[src/rtl/exe_pkg.sv]
// Shared types for the execute pipeline: opcodes, FSM states and flag bit positions.
package exe_pkg;

  typedef enum logic [2:0] {
    OP_ADD = 3'b000,
    OP_SUB = 3'b001,
    OP_AND = 3'b010,
    OP_OR  = 3'b011,
    OP_XOR = 3'b100,
    OP_SHL = 3'b101,
    OP_SHR = 3'b110,
    OP_MUL = 3'b111
  } alu_op_e;

  typedef enum logic [1:0] {
    ST_IDLE,
    ST_MUL,
    ST_HOLD
  } state_e;

  localparam int FLAG_N = 3;
  localparam int FLAG_Z = 2;
  localparam int FLAG_C = 1;
  localparam int FLAG_V = 0;

endpackage

[src/rtl/exe_pipe_alu.sv]
// Combinational single-cycle ALU: arithmetic, logic and shift ops with {N,Z,C,V}.
module alu
  import exe_pkg::*;
#(
  parameter int WIDTH = 32
) (
  input  logic [WIDTH-1:0] a,
  input  logic [WIDTH-1:0] b,
  input  alu_op_e          op,
  output logic [WIDTH-1:0] result,
  output logic [3:0]       flags
);
  localparam int SH_W = $clog2(WIDTH);

  logic [WIDTH:0]   wide;
  logic [WIDTH-1:0] res;
  logic [SH_W-1:0]  amt;
  logic             carry;
  logic             ovf;

  // Shifts use a one-bit extension so the last bit shifted out lands in the spare bit.
  always_comb begin
    wide  = '0;
    res   = '0;
    carry = 1'b0;
    ovf   = 1'b0;
    amt   = b[SH_W-1:0];
    case (op)
      OP_ADD: begin
        wide  = {1'b0, a} + {1'b0, b};
        res   = wide[WIDTH-1:0];
        carry = wide[WIDTH];
        ovf   = (a[WIDTH-1] == b[WIDTH-1]) && (res[WIDTH-1] != a[WIDTH-1]);
      end
      OP_SUB: begin
        wide  = {1'b0, a} + {1'b0, ~b} + {{WIDTH{1'b0}}, 1'b1};
        res   = wide[WIDTH-1:0];
        carry = wide[WIDTH];
        ovf   = (a[WIDTH-1] != b[WIDTH-1]) && (res[WIDTH-1] != a[WIDTH-1]);
      end
      OP_AND: res = a & b;
      OP_OR:  res = a | b;
      OP_XOR: res = a ^ b;
      OP_SHL: begin
        wide  = {1'b0, a} << amt;
        res   = wide[WIDTH-1:0];
        carry = wide[WIDTH];
      end
      OP_SHR: begin
        wide  = {a, 1'b0} >> amt;
        res   = wide[WIDTH:1];
        carry = wide[0];
      end
      default: ;
    endcase
  end

  always_comb begin
    result         = res;
    flags          = '0;
    flags[FLAG_N]  = res[WIDTH-1];
    flags[FLAG_Z]  = (res == '0);
    flags[FLAG_C]  = carry;
    flags[FLAG_V]  = ovf;
  end

endmodule

[src/rtl/exe_pipe.sv]
// Execute stage: single-cycle ALU ops plus an optional iterative shift-add multiplier,
// with a valid/ready handshake on both sides.
module exe_pipe
  import exe_pkg::*;
#(
  parameter int WIDTH  = 32,
  parameter int MUL_EN = 1
) (
  input  logic             clk,
  input  logic             rst,
  input  logic             in_valid,
  output logic             in_ready,
  input  logic [WIDTH-1:0] value1,
  input  logic [WIDTH-1:0] value2,
  input  logic [WIDTH-1:0] immediate,
  input  logic [2:0]       alu_oc,
  input  logic             ir_op,
  output logic             out_valid,
  input  logic             out_ready,
  output logic [WIDTH-1:0] result,
  output logic [3:0]       flags,
  output logic             busy
);
  localparam int               CNT_W     = $clog2(WIDTH);
  localparam logic [CNT_W-1:0] LAST_ITER = CNT_W'(WIDTH - 1);

  state_e             state, state_next;
  alu_op_e            op;
  logic [WIDTH-1:0]   op2, alu_result, mcand;
  logic [3:0]         alu_flags, mul_flags;
  logic [2*WIDTH-1:0] prod, prod_next;
  logic [WIDTH:0]     mul_sum;
  logic [CNT_W-1:0]   iter;
  logic               accept, is_mul, start_mul, last_iter;

  assign op        = alu_op_e'(alu_oc);
  assign op2       = ir_op ? value2 : immediate;
  assign in_ready  = (state == ST_IDLE) && (!out_valid || out_ready);
  assign accept    = in_valid && in_ready;
  assign is_mul    = (op == OP_MUL);
  assign start_mul = accept && is_mul && (MUL_EN != 0);
  assign last_iter = (state == ST_MUL) && (iter == LAST_ITER);
  assign busy      = (state == ST_MUL);

  alu #(.WIDTH(WIDTH)) u_alu (
    .a      (value1),
    .b      (op2),
    .op     (op),
    .result (alu_result),
    .flags  (alu_flags)
  );

  // prod holds {partial sum, remaining multiplier bits}; each step adds and shifts right.
  assign mul_sum   = {1'b0, prod[2*WIDTH-1:WIDTH]} + (prod[0] ? {1'b0, mcand} : '0);
  assign prod_next = {mul_sum, prod[WIDTH-1:1]};

  always_comb begin
    mul_flags         = '0;
    mul_flags[FLAG_N] = prod_next[WIDTH-1];
    mul_flags[FLAG_Z] = (prod_next[WIDTH-1:0] == '0);
    mul_flags[FLAG_C] = (prod_next[2*WIDTH-1:WIDTH] != '0);
  end

  always_ff @(posedge clk or posedge rst) begin
    if (rst) state <= ST_IDLE;
    else     state <= state_next;
  end

  always_comb begin
    state_next = state;
    case (state)
      ST_IDLE: if (start_mul) state_next = ST_MUL;
      ST_MUL:  if (last_iter) state_next = out_ready ? ST_IDLE : ST_HOLD;
      ST_HOLD: if (out_ready) state_next = ST_IDLE;
      default: state_next = ST_IDLE;
    endcase
  end

  // Output registers only move on a fresh result or a consumed one, so a stall holds them.
  always_ff @(posedge clk or posedge rst) begin
    if (rst) begin
      out_valid <= 1'b0;
      result    <= '0;
      flags     <= '0;
      mcand     <= '0;
      prod      <= '0;
      iter      <= '0;
    end else begin
      case (state)
        ST_IDLE: begin
          if (accept && !start_mul) begin
            result    <= is_mul ? '0 : alu_result;
            flags     <= is_mul ? '0 : alu_flags;
            out_valid <= 1'b1;
          end else begin
            if (out_ready) out_valid <= 1'b0;
            if (start_mul) begin
              mcand <= value1;
              prod  <= {{WIDTH{1'b0}}, op2};
              iter  <= '0;
            end
          end
        end
        ST_MUL: begin
          prod <= prod_next;
          iter <= iter + CNT_W'(1);
          if (last_iter) begin
            result    <= prod_next[WIDTH-1:0];
            flags     <= mul_flags;
            out_valid <= 1'b1;
            iter      <= '0;
          end
        end
        ST_HOLD: if (out_ready) out_valid <= 1'b0;
        default: ;
      endcase
    end
  end

endmodule

[config.mk]
export PLATFORM = asap7
export DESIGN_NAME = exe_pipe
export DESIGN_NICKNAME = d
export VERILOG_FILES = /design/src/rtl/exe_pkg.sv /design/src/rtl/exe_pipe_alu.sv /design/src/rtl/exe_pipe.sv
export SDC_FILE = /design/constraint.sdc
export NUM_CORES = 1
export LEC_CHECK = 0
export ABC_CLOCK_PERIOD_IN_PS = 780
export BUFFER_PORTS_ARGS = -buffer_cell BUFx4_ASAP7_75t_R
export CORE_MARGIN = 1
export CORE_UTILIZATION = 35
export CORNER = BC
export DETAILED_ROUTE_END_ITERATION = 6
export SYNTH_ARGS = -nofsm -noshare
export SYNTH_HDL_FRONTEND = slang
export SYNTH_HIERARCHICAL = 1
export SYNTH_MINIMUM_KEEP_SIZE = 0
export SYNTH_SLANG_ARGS = --single-unit
export TNS_END_PERCENT = 10
[constraint.sdc]
# times in ps, capacitances in fF
create_clock -name clk -period 780 [get_ports clk]
set_input_delay 156 -clock clk [delete_from_list [all_inputs] [get_ports clk]]
set_output_delay 156 -clock clk [all_outputs]
set_load 2 [all_outputs]
==> results.txt, run 1 <==
Across the run, the number of max-cap violations was 0. The clock power share came out at 12.7%. In the final layout, the share of cells above drive strength 1 is 38.5%. The critical path ends at flags[2]$_DFFE_PP0P_. The compound-cell area share of the yosys netlist is about two fifths. The internal power of the cells came out at ~1600 uW. The number of setup violations in the final report is 0. The warning count from the yosys run came out at 33. The data arrival time of the critical path came out at 688 ps. The achievable frequency came out at 1550 MHz. The DRC marker count from the first detailed-route iteration came out at 855. Setup repair after global routing left no endpoint under its margin.

Leaving out fill and tap cells, the most frequent cells in the layout are AO21x1_ASAP7_75t_R (328), INVx1_ASAP7_75t_R (238), OA211x2_ASAP7_75t_R (194). The critical path required time came out at 824 ps. The detail-routed via count per cell is around 9.3.

The number of hold buffers added after CTS was 0. The worst setup path is launched from a primary input. The global route total overflow is 0. The number of global-route vias before repair came to about 24k. The sequential area share after synthesis is 16.4%. The final cell count without fillers is 3164. The total of buffers placed on input and output ports is 142. The kind of cell adding the most delay to the critical path is compound AO/OA/AOI/OAI gates.

TritonCTS built the clock tree. In this run the critical register-to-register path is launched from prod[0]$_DFFE_PP0P_. In this run, the combinational gates consume roughly 66% of the power.

The critical path contains buffers and inverters numbering 4 combined. The area of the mapped netlist is 324 um^2. The number of routed nets with antenna violations came out at 0. Clock tree synthesis selected as its root buffer the cell BUFx8_ASAP7_75t_R. The leakage power summed over all cells came out at 0.208 uW. The vertical die dimension came out at roughly 32 um. The area of the core is 918 um^2. The length of the first detailed-routing pass in iterations came out at 4. The count of final max-slew check failures is 0.

The portion of the clock cycle consumed by the worst path in the final layout came out at between 80% and 90%. The routability-driven placement congestion ratio came out at 0.689. Counting flops with an async set or reset pin after synthesis yields a share of 100%.

The area added between synthesis and finish is 6.08%. The final hold violation count was 0. The clock tree buffer depth came out at 2. The min-delay analysis places its worst path in the category register to register. The worst register-to-register path has a depth of 11. The sequential cell area is about 53 um^2. The area taken by multi-input logic gates came out at ~240 um^2.

The most critical setup path has its startpoint at ir_op. The maximum number of pins on one net before global-route repair came out at 92. The average instance area after synthesis came out at 0.116 um^2.

The total stage count of the critical path came out at 18. The routed layout has around 30k vias. The largest stage delay on the critical path is ~49 ps. Among all stages on the critical path, the largest delay is contributed by AO21x2_ASAP7_75t_R.

After technology mapping, the gate count stands at 2794. The measured slew at the worst slew-check pin came out at around 240 ps. The layout filler cell count came out at 4562. The H-tree depth reported by CTS came out at 4.

The total global-route track usage is 12.0%. In this run the count of I/O pins placed on the die edge is 143. The setup TNS came out at 0 ps. The synthesized design contains 140 register bits. Net switching is 44.3% of the power. The simple logic cell fraction of the synthesized area is 24.9%. The unique cell type count in the Yosys netlist came out at 53.

The CTS sink count is 140. Summed over all nets, the switching power comes to 1300 uW. The first-pass GRT wire length came out at 15400 um.

The DRC violation count after routing is 0. The setup path with the least slack is of type primary input to register. The net count of the finished layout is a little under 3k. The critical path goes through BUFx4, INVx1, BUFx3, AO21x2, BUFx6f, NAND2x1, OA21x2, AO22x1, NOR2x1, AO222x2, AOI21x1, AND5x1, AO21x1, AND5x1, AND4x1, AND2x4, AO32x1, AO21x1. The worst setup path is captured at a register. The most common cell after layout, fill and taps aside is AO21x1_ASAP7_75t_R.

The number of buffers created by CTS is 17. The number of cells on the worst hold path came out at 1. Of the total power, registers draw 21.2%. The run finished with clean final reports. The worst clock skew on the final layout is 13.0 ps. The dominant combinational cell family by area after synthesis is compound AO/OA/AOI/OAI gates. The routed wire length came out at between 10000 and 15000 um. The later-pin clock latency in the skew report is 69 ps.

The worst-case IR drop observed on VDD is 3160 uV. The initialized floorplan defines 112 standard-cell rows. The total power after layout came out at between 2000 and 3000 uW.

The cell total after placement came out at about 3.1k. The number of buffers added for setup after CTS came out at 0. The area share of fa/ha/maj cells after synthesis is 3.39%. The clock transition time at the flip-flop clock pins of the worst setup and hold paths came out at 10 ps. The time the worst path needs with I/O delays and setup is 644 ps. The worst register-to-register path ends at flags[1]$_DFFE_PP0P_. For this run, the share of the core covered by cells in the final layout is 37.4%. The effective utilization at floorplan is roughly a third. The routed wirelength normalized by instance count came out at 3.46 um.

The worst slack on hold paths is 40.6 ps. The x dimension of the die is 32.4 um. The worst relative slew slack came out at 25.8%.

In this run the register-to-register setup slack is 289 ps. The number of antenna diodes in the final layout is 0. The die covers 1050 um^2.

The post-cts resize count came out at 0. The HPWL after detailed placement came out at 8400 um. Among all flip-flop cells after synthesis, the most frequent one is DFFASRHQNx1_ASAP7_75t_R. The largest driver fanout on the critical path is 91. The synthesized netlist devotes about 7% of its cell area to XOR and XNOR gates.

The total power density per cell area came out at 8550 nW/um^2.
## worst reg2reg max path, stage by stage, from the launching register on
cell	delay, ps
DFFASRHQNx1_ASAP7_75t_R	124
BUFx6f_ASAP7_75t_R	54
NOR2x1_ASAP7_75t_R	54
XNOR2x2_ASAP7_75t_R	31
AO31x2_ASAP7_75t_R	21
AND4x1_ASAP7_75t_R	24
AOI211x1_ASAP7_75t_R	32
OA21x2_ASAP7_75t_R	31
XNOR2x1_ASAP7_75t_R	17
OR5x1_ASAP7_75t_R	35
OR5x1_ASAP7_75t_R	37
OA31x2_ASAP7_75t_R	20
## flip-flops by register name, indices dropped and copies added (netlist names)
register,count
flags,4
result,32
out_valid,1
prod,64
state,2
iter,5
mcand,32
## per-stage QoR
step | cell area, um^2 | setup slack (ps)
after floorplan | 330 | 165
after global placement | 335 | 116
after detailed placement | 335 | 120
after CTS | 343 | 185
after global routing | 343 | 148
final | 343 | 136
## power groups by stage
stage,logic (uW),clock network (uW),registers [uW]
after global routing,2000,384,634
after detailed placement,1920,0,627
after global placement,1910,0,628
after floorplan,1790,0,532
final,1940,372,624
after CTS,1920,377,623
## worst min-delay path by stage
stage,endpoint,slack [ps],startpoint
2_1_floorplan,out_valid$_DFFE_PP0P_,39,out_valid$_DFFE_PP0P_
5_1_grt,out_valid$_DFFE_PP0P_,41,out_valid$_DFFE_PP0P_
4_1_cts,out_valid$_DFFE_PP0P_,40,out_valid$_DFFE_PP0P_
3_5_place_dp,out_valid$_DFFE_PP0P_,40,out_valid$_DFFE_PP0P_
3_3_place_gp,out_valid$_DFFE_PP0P_,40,out_valid$_DFFE_PP0P_
6_report,out_valid$_DFFE_PP0P_,41,out_valid$_DFFE_PP0P_
## cells in the mapped netlist (5+ instances only)
master	count	area [um^2]
AO21x1_ASAP7_75t_R	332	29.0
XNOR2x2_ASAP7_75t_R	72	11.5
OA31x2_ASAP7_75t_R	16	3.50
BUFx3_ASAP7_75t_R	27	2.36
AOI221x1_ASAP7_75t_R	14	2.86
OA211x2_ASAP7_75t_R	194	22.6
OR4x1_ASAP7_75t_R	27	2.76
NOR3x1_ASAP7_75t_R	5	0.802
OA21x2_ASAP7_75t_R	145	14.8
BUFx4f_ASAP7_75t_R	6	0.700
AO32x1_ASAP7_75t_R	67	7.81
MAJx2_ASAP7_75t_R	79	10.4
OR3x1_ASAP7_75t_R	131	11.5
AOI211x1_ASAP7_75t_R	26	4.55
AND4x1_ASAP7_75t_R	46	4.69
OR5x1_ASAP7_75t_R	5	0.583
AND2x2_ASAP7_75t_R	183	16.0
XOR2x2_ASAP7_75t_R	64	10.3
AOI22x1_ASAP7_75t_R	17	2.48
NAND2x1_ASAP7_75t_R	175	15.3
XNOR2x1_ASAP7_75t_R	6	1.05
OA222x2_ASAP7_75t_R	10	1.75
BUFx2_ASAP7_75t_R	203	14.8
OAI22x1_ASAP7_75t_R	19	2.77
AO211x2_ASAP7_75t_R	13	3.03
DFFASRHQNx1_ASAP7_75t_R	140	53.1
AO222x2_ASAP7_75t_R	8	1.40
OAI21x1_ASAP7_75t_R	45	5.25
OR2x2_ASAP7_75t_R	64	5.60
AND5x1_ASAP7_75t_R	12	1.40
NOR2x1_ASAP7_75t_R	77	6.74
INVx1_ASAP7_75t_R	240	10.5
AO221x1_ASAP7_75t_R	42	6.12
AO22x1_ASAP7_75t_R	22	2.89
AND3x1_ASAP7_75t_R	130	11.4
BUFx6f_ASAP7_75t_R	12	1.75
AO31x2_ASAP7_75t_R	30	7.00
AOI21x1_ASAP7_75t_R	43	5.02
NAND3x1_ASAP7_75t_R	17	2.73
OA221x2_ASAP7_75t_R	5	1.17
## kinds of logic after synthesis
family / after synthesis
other: 1
buffers and inverters: 493
AND/OR/NAND/NOR: 879
AO/OA/AOI/OAI: 1057
XOR/XNOR: 142
flip-flops: 140
adder cells (fa/ha/maj): 82
## layer usage
layer | global-route usage [%] | wire length, um | vias to the layer above
M1 | - | - | 10187
M2 | 28.3 | 3910 | 16252
M3 | 23.4 | 5070 | 2607
M4 | 3.78 | 1490 | 294
M5 | 3.28 | 466 | 12
M6 | 0.00593 | 2 | 4
M7 | 0.159 | 16 | -
## area by class of cell
cell class	count	share of cell area (%)
clock buffer	18	1.61
clock inverter	14	0.743
inverter	243	3.13
multi-input combinational	2160	69.9
sequential	140	15.5
tap	281	2.39
tie	140	1.78
timing repair buffer	168	5.04
No activity file was read; power rests on OpenSTA's default activity.
==> run 2, diff against run 1 <==
- ABC_CLOCK_PERIOD_IN_PS: 780 -> 540
- clock period: 780 -> 540 ps (I/O delays scaled with it)
==> results.txt, run 2 (synthesis results as in run 1) <==
The run finished with clean final reports. The post-detailed-placement cell area came out at 348 um^2. The I/O pin count came out at 143. The internal power of the cells came out at 2410 uW. The tree is rooted in a BUFx8_ASAP7_75t_R. The final hold violation count is 0. By startpoint and endpoint, the worst setup path is classified as primary input to register.

The kind of cell adding the most delay to the critical path is compound AO/OA/AOI/OAI gates. In the layout the commonest cells are AO21x1_ASAP7_75t_R (326), INVx1_ASAP7_75t_R (238), OA211x2_ASAP7_75t_R (194). The layout filler cell count is 4672.

The DRC violation count after routing is 0. The library cell used most frequently in the layout, excluding fill and tap cells, is AO21x1_ASAP7_75t_R. The M4 routed wirelength came out at around 1400 um. The floorplan step set the die width to 32.4 um. The length of the first detailed-routing pass in iterations came out at 4. The die covers 1050 um^2. On the critical path, the stage with the largest delay is an instance of AO21x2_ASAP7_75t_R.

The total global-route track usage came out at 12.2%. The M3 routed wirelength came out at 5100 um. Summing all multi-input logic gate instances after layout gives 240 um^2. In this run switching power makes up 43.6% of total power. Buffers added to address setup during post-CTS repair amount to 0. Summed over all failing endpoints, the final setup total negative slack is 0 ps.

The number of global-route vias before repair is approximately 25k. The sequential cell area is between 50 and 60 um^2. The largest stage delay on the critical path is just under 30 ps. The detail-routed via count per cell is 9.10. The sequential share of power came out at 20.8%. The measured slew at the worst slew-check pin is between 200 and 250 ps. The net count of the finished layout is between 3k and 4k. The largest driver fanout on the critical path is 24.

The worst hold path belongs to the class register to register. Setup repair after global routing left no endpoint under its margin. The critical path required time is 584 ps. The effective utilization at floorplan came out at approximately a third. The CTS sink count is 140. Dividing the detail-routed wire length by the instance count gives about 3.3 um. The share of post-route cells with drive strength above 1 is about 41%.

Across the run, the number of max-cap violations was 0. For this run the aggregate overflow at the end of global routing stands at 0. The routability-driven placement congestion ratio came out at 0.693.

The area of the core came out at 918 um^2. The achievable frequency is 2030 MHz. The share of total power dissipated in the clock network is 12.3%. In this run the vertical extent of the chip is 32.4 um. The sum of buffers and inverters on the critical path came out at 5.

The number of flip-flops in the largest register came out at 64. The worst supply voltage drop on vdd came out at 4250 uV. The post-cts resize count came out at 0. The routed design could run at a clock period as short as about 490 ps. The portion of the clock cycle consumed by the worst path in the final layout is 91.1%. Hold is met by 40.1 ps. TritonCTS built the clock tree. The number of routed nets with antenna violations is 0. For this design the total switching power over the nets is 1870 uW. The data arrival time of the critical path is 537 ps. The count of final max-slew check failures came out at 0. The maximum number of pins on one net before global-route repair came out at 64.

The number of buffers created by CTS is 17. Measured against its own limit, the worst slew margin works out to 32.2%. STA classifies the critical path startpoint as a primary input. Traced cell by cell, the critical path runs through BUFx4, INVx1, BUFx6f, AO21x2, INVx3, BUFx6f, OA211x2, AO21x1, OA211x2, OA31x2, AND3x1, AND4x1, AO32x1, AND5x1, AND4x1, AND2x4, AO32x1, AO21x1. The total of buffers placed on input and output ports came out at 142.

The final layout contains routed wiring with a total length of between 10000 and 15000 um. The top register by number of flip-flops is prod. In the final routing, the length of wire on M2 measures slightly above 4000 um.

After routing the design area is 355 um^2. On the final layout, the worst clock skew is 14.8 ps. The H-tree depth reported by CTS is 4. In this run the static leakage power is 0.219 uW. The clock passes through at most 2 buffers.

The kind of capture point of the worst setup path is a register. The DRC marker count from the first detailed-route iteration came out at 914. The routed via count came out at 30.1k. The first-pass GRT wire length came out at 15600 um. The design draws 4280 uW. The number of rows in the core area is 112. Relative to the synthesized area, the layout overhead comes to 9.77%. The hold buffer count at cts came out at 0. In the final layout, the registers with the most flip-flops are prod: 64 flops, mcand: 32 flops, result: 32 flops. The repair_antennas step left the layout with diodes totalling 0. The total power density per cell area came out at approximately 12000 nW/um^2.

The later-pin clock latency in the skew report is 70 ps. The share of total power in combinational logic is 66.9%. The HPWL after detailed placement is 8700 um. Clock-pin slew was measured on the worst setup and hold paths at 10 ps. Setup violations remaining at the end of the flow were counted as 0.
## run 2: cell types whose count changed in the layout (fill, tap and decap cells not counted), sizes merged
| cell | delta |
|---|---|
| CKINVDC | -5 |
| BUF | +143 |
## run 2: power by group through the flow
stage / logic [uW] / clock network (uW) / registers, uW
2_1_floorplan: 2580 / 0 / 768
3_3_place_gp: 2830 / 0 / 895
3_5_place_dp: 2840 / 0 / 894
4_1_cts: 2840 / 532 / 888
5_1_grt: 2960 / 545 / 906
6_report: 2870 / 526 / 890
## run 2: worst register-to-register path, stage by stage (launching register included)
cell and delay [ps]:
DFFASRHQNx1_ASAP7_75t_R 55, BUFx3_ASAP7_75t_R 46, NOR2x1_ASAP7_75t_R 43, XNOR2x1_ASAP7_75t_R 19, AO32x1_ASAP7_75t_R 30, AND4x1_ASAP7_75t_R 27
AOI211x1_ASAP7_75t_R 31, OA21x2_ASAP7_75t_R 31, XNOR2x1_ASAP7_75t_R 17, OR5x1_ASAP7_75t_R 35, OR5x1_ASAP7_75t_R 38, OA31x2_ASAP7_75t_R 20
## run 2: final timing paths
kind | start | to | slack (ps) | depth (start not counted)
min in group asynchronous | rst | prod[15]$_DFFE_PP0P_ | 75 | 2
worst min register to register | out_valid$_DFFE_PP0P_ | out_valid$_DFFE_PP0P_ | 40 | 1
worst max-delay path | ir_op | flags[2]$_DFFE_PP0P_ | 48 | 18
worst max register to register | prod[0]$_DFFE_PP0P_ | flags[1]$_DFFE_PP0P_ | 140 | 11
worst min-delay path | out_valid$_DFFE_PP0P_ | out_valid$_DFFE_PP0P_ | 40 | 1
max in group asynchronous | rst | prod[38]$_DFFE_PP0P_ | 341 | 3
## run 2: per-stage QoR
step	util [%]	cells	setup slack [ps]
after floorplan	-	2933	-0.464
after global placement	37.9	3271	9.50
after detailed placement	38.0	3272	7.85
after CTS	38.7	3302	73.7
after global routing	38.7	3302	51.8
final	38.7	3302	47.8
## run 2: cell type report
type / count / area share, %
multi-input cells: 2160 / 67.5
flip-flops and latches: 140 / 14.9
repair buffers: 308 / 8.56
inverters: 243 / 3.02
well taps: 281 / 2.31
tie cells: 140 / 1.72
clock buffers: 21 / 1.71
clock inverters: 9 / 0.209
## run 2: layer usage
layer / track usage (%) / vias up / share of wire, %
M7: 0.0797 / - / 0.073
M6: 0.0711 / 2 / 0.082
M5: 3.18 / 7 / 3.9
M4: 3.87 / 289 / 13
M3: 23.6 / 2520 / 46
M2: 28.8 / 16774 / 37
M1: - / 10464 / -
==> run 3, diff against run 2 <==
- PLACE_DENSITY: not set -> 0.6
- RECOVER_POWER: not set -> 100
==> results.txt, run 3 (synthesis results as in run 1) <==
The post-placement worst setup slack came out at 7.85 ps. The number of max-cap violations is 1. The critical path start-end classification is primary input to register. The DRC violation count after routing came out at 0. The critical path required time is roughly 580 ps. The number of global-route vias before repair came out at 25.0k.

In this run the remaining antenna-violating nets after routing total 0. The internal reg-to-reg setup slack is 123 ps. The total inserted antenna cells came out at 0. In this run, the number of DRC markers left after iteration 0 of detailed routing was 934. The number of setup violations in the final report came out at 0. The min-delay analysis places its worst path in the category register to register. The number of buffers added for setup after CTS is 0.

The global route total overflow is 0. Setup repair after global routing left no endpoint under its margin. The worst register-to-register path begins at prod[0]$_DFFE_PP0P_.

The largest stage delay on the critical path is just under 40 ps. The worst slack on hold paths came out at just over 40 ps. After clock tree synthesis, the clock-pin slew on the worst setup and hold paths is 10 ps. STA classifies the critical path endpoint as a register.

The net count of the finished layout came out at 3117. The layout has 4685 filler cells. The longest clock path from root to sink contains 2 buffers. The detail-routed via count per cell is 9.15. The cell total after placement is between 3k and 4k.

The area added between synthesis and finish came out at 9.43%. The routed via count came out at ~30k. The endpoint identified for the worst register-to-register timing path is flags[1]$_DFFE_PP0P_.

In this run the worst setup path begins at ir_op. Once the floorplan was initialized, standard cells occupied 35.3% of the core. The first-pass GRT wire length is 15600 um. The share of post-route cells with drive strength above 1 is 41.1%. The run finished, with violations left.

The worst supply voltage drop on vdd is 4030 uV. The logic depth of the worst register-to-register path came out at 11. The time the worst path needs with I/O delays and setup is 510 ps.

For this run, the detailed router's first-pass iteration total came to 4. The total stage count of the critical path is 18. The x dimension of the die came out at 32.4 um. The portion of the clock cycle consumed by the worst path in the final layout is 94.5%. The kind of cell adding the most delay to the critical path is compound AO/OA/AOI/OAI gates. The M4 routed wirelength is 1430 um.

The die area came out at 1050 um^2. The routed wirelength normalized by instance count came out at around 3.3 um. In the detailed route, the total length drawn on M3 is roughly 5100 um.

In this run the worst path has a maximum fanout of 24. STA classifies the critical path startpoint as a primary input. The sum of buffers and inverters on the critical path is 5.

Leaving out fill and tap cells, the most frequent cells in the layout are AO21x1_ASAP7_75t_R (329), INVx1_ASAP7_75t_R (240), OA211x2_ASAP7_75t_R (194). For the final routed database, the setup TNS stands at 0 ps. At the end of routability-driven placement, the weighted congestion stood at 0.693. The leakage power summed over all cells came out at about 0.22 uW. The slowest stage of the critical path is the AO21x1_ASAP7_75t_R cell. The maximum number of pins on one net before global-route repair is 64. The end of the critical path is flags[2]$_DFFE_PP0P_. The count of final max-slew check failures is between 60 and 70. The data arrival time of the critical path came out at 554 ps.

TritonCTS built the clock tree. Global routing consumed, over all layers together, 12.2% of the routing resources. Gates resized during post-CTS repair numbered 0. The final hold violation count came to 0. The worst relative slew slack came out at -21.2%. The hold buffer count at cts came out at 0. The number of flip-flops in the largest register came out at 64. The CTS sink count came out at 140.

The H-tree was split into 4 levels. The area of the core is 918 um^2. More flip-flops sit in one register than any other, and that register is prod. The worst clock skew on the final layout is 15.3 ps. The largest registers in the layout are prod: 64 flops, mcand: 32 flops, result: 32 flops.

The routed wire length is 11000 um. After the flow finishes, the layout carries non-filler instances totaling 3302. During I/O placement, the number of pins put on the boundary was 143. In this design, the critical path's most frequently occurring cell is AO21x1_ASAP7_75t_R. Leaving out fill and tap cells, the most frequent cell in the layout is AO21x1_ASAP7_75t_R.

The achievable frequency came out at 1960 MHz. Walking the worst path, the cells encountered are BUFx4, INVx1, BUFx6f, AO21x1, INVx3, BUFx6f, OA211x2, AO21x1, OA211x2, OA31x2, AND3x1, AND4x1, AO32x1, AND5x1, AND4x1, AND2x4, AO32x1, AO21x1. The number of buffers created by CTS is 17. The die is roughly 32 um tall. During placement, the flow inserted port buffers numbering 142. The final reports fail on capacitance limit, slew limit. In the post-route analysis, the smallest setup slack over all paths is just under 30 ps. The measured slew at the worst slew-check pin is slightly below 400 ps. The tree is rooted in a BUFx8_ASAP7_75t_R. For the worst-skew pair, the clock arrives at the later sink with an insertion delay of between 70 and 80 ps.

The M2 layer wirelength in the final routing came out at 4030 um. After floorplanning, the core was divided into 112 placement rows. Once detailed placement completed, the half-perimeter wirelength came to between 8000 and 9000 um. The total power density per cell area is 12100 nW/um^2.
==> run 3: cell count changes in the layout (fill, tap and decap cells not counted), moves of 2 or more <==
| cell | before | now |
|---|---|---|
| INVx1_ASAP7_75t_R | 238 | 240 |
| AO21x2_ASAP7_75t_R | 6 | 3 |
| BUFx3_ASAP7_75t_R | 144 | 115 |
| BUFx6f_ASAP7_75t_R | 21 | 19 |
| BUFx2_ASAP7_75t_R | 0 | 32 |
| AO21x1_ASAP7_75t_R | 326 | 329 |
==> run 3: metrics by stage <==
stage	utilization (%)	area (um^2)	power [uW]
CTS	38.7	355	4260
floorplan	-	330	3350
global route	38.6	354	4400
global placement	37.9	348	3720
detailed placement	38.0	348	3730
finish	38.6	354	4270
==> run 3: metal layers <==
| layer | global-route usage, % | vias up | part of all wire (%) |
|---|---|---|---|
| M5 | 3.18 | 7 | 4.0 |
| M6 | 0.0711 | 2 | 0.073 |
| M2 | 28.8 | 16811 | 37 |
| M4 | 3.87 | 294 | 13 |
| M1 | - | 10463 | - |
| M7 | 0.0797 | - | 0.073 |
| M3 | 23.6 | 2632 | 46 |
==> run 3: final cells by class <==
class,instances,area [um^2],share of cell area (%)
multi-input cells,2160,240,67.7
flip-flops and latches,140,53.1,15.0
tie cells,140,6.12,1.73
inverters,243,10.7,3.02
well taps,281,8.19,2.31
clock buffers,21,6.07,1.71
clock inverters,9,0.744,0.210
repair buffers,308,29.7,8.37
==> run 3: worst min-delay path by stage <==
stage | start | to | slack, ps | cells past startpoint
2_1_floorplan | out_valid$_DFFE_PP0P_ | out_valid$_DFFE_PP0P_ | 39 | 1
3_3_place_gp | out_valid$_DFFE_PP0P_ | out_valid$_DFFE_PP0P_ | 40 | 1
3_5_place_dp | out_valid$_DFFE_PP0P_ | out_valid$_DFFE_PP0P_ | 40 | 1
4_1_cts | out_valid$_DFFE_PP0P_ | out_valid$_DFFE_PP0P_ | 41 | 1
5_1_grt | out_valid$_DFFE_PP0P_ | out_valid$_DFFE_PP0P_ | 42 | 1
6_report | out_valid$_DFFE_PP0P_ | out_valid$_DFFE_PP0P_ | 40 | 1
==> run 3: worst reg2reg max path: stages, from the launching register on <==
cell and delay, ps:
DFFASRHQNx1_ASAP7_75t_R 54, BUFx2_ASAP7_75t_R 65, NOR2x1_ASAP7_75t_R 42, XNOR2x2_ASAP7_75t_R 31
AO31x2_ASAP7_75t_R 22, AND4x1_ASAP7_75t_R 24, AOI211x1_ASAP7_75t_R 31, OA21x2_ASAP7_75t_R 31
XNOR2x1_ASAP7_75t_R 17, OR5x1_ASAP7_75t_R 34, OR5x1_ASAP7_75t_R 38, OA31x2_ASAP7_75t_R 20
==> run 3: report_power, final <==
part	leakage (uW)	internal, uW	switching [uW]	total (uW)
sequential	0.0160	641	250	891
combinational	0.195	1430	1420	2860
clock	0.00659	333	192	525
total	0.217	2410	1870	4270
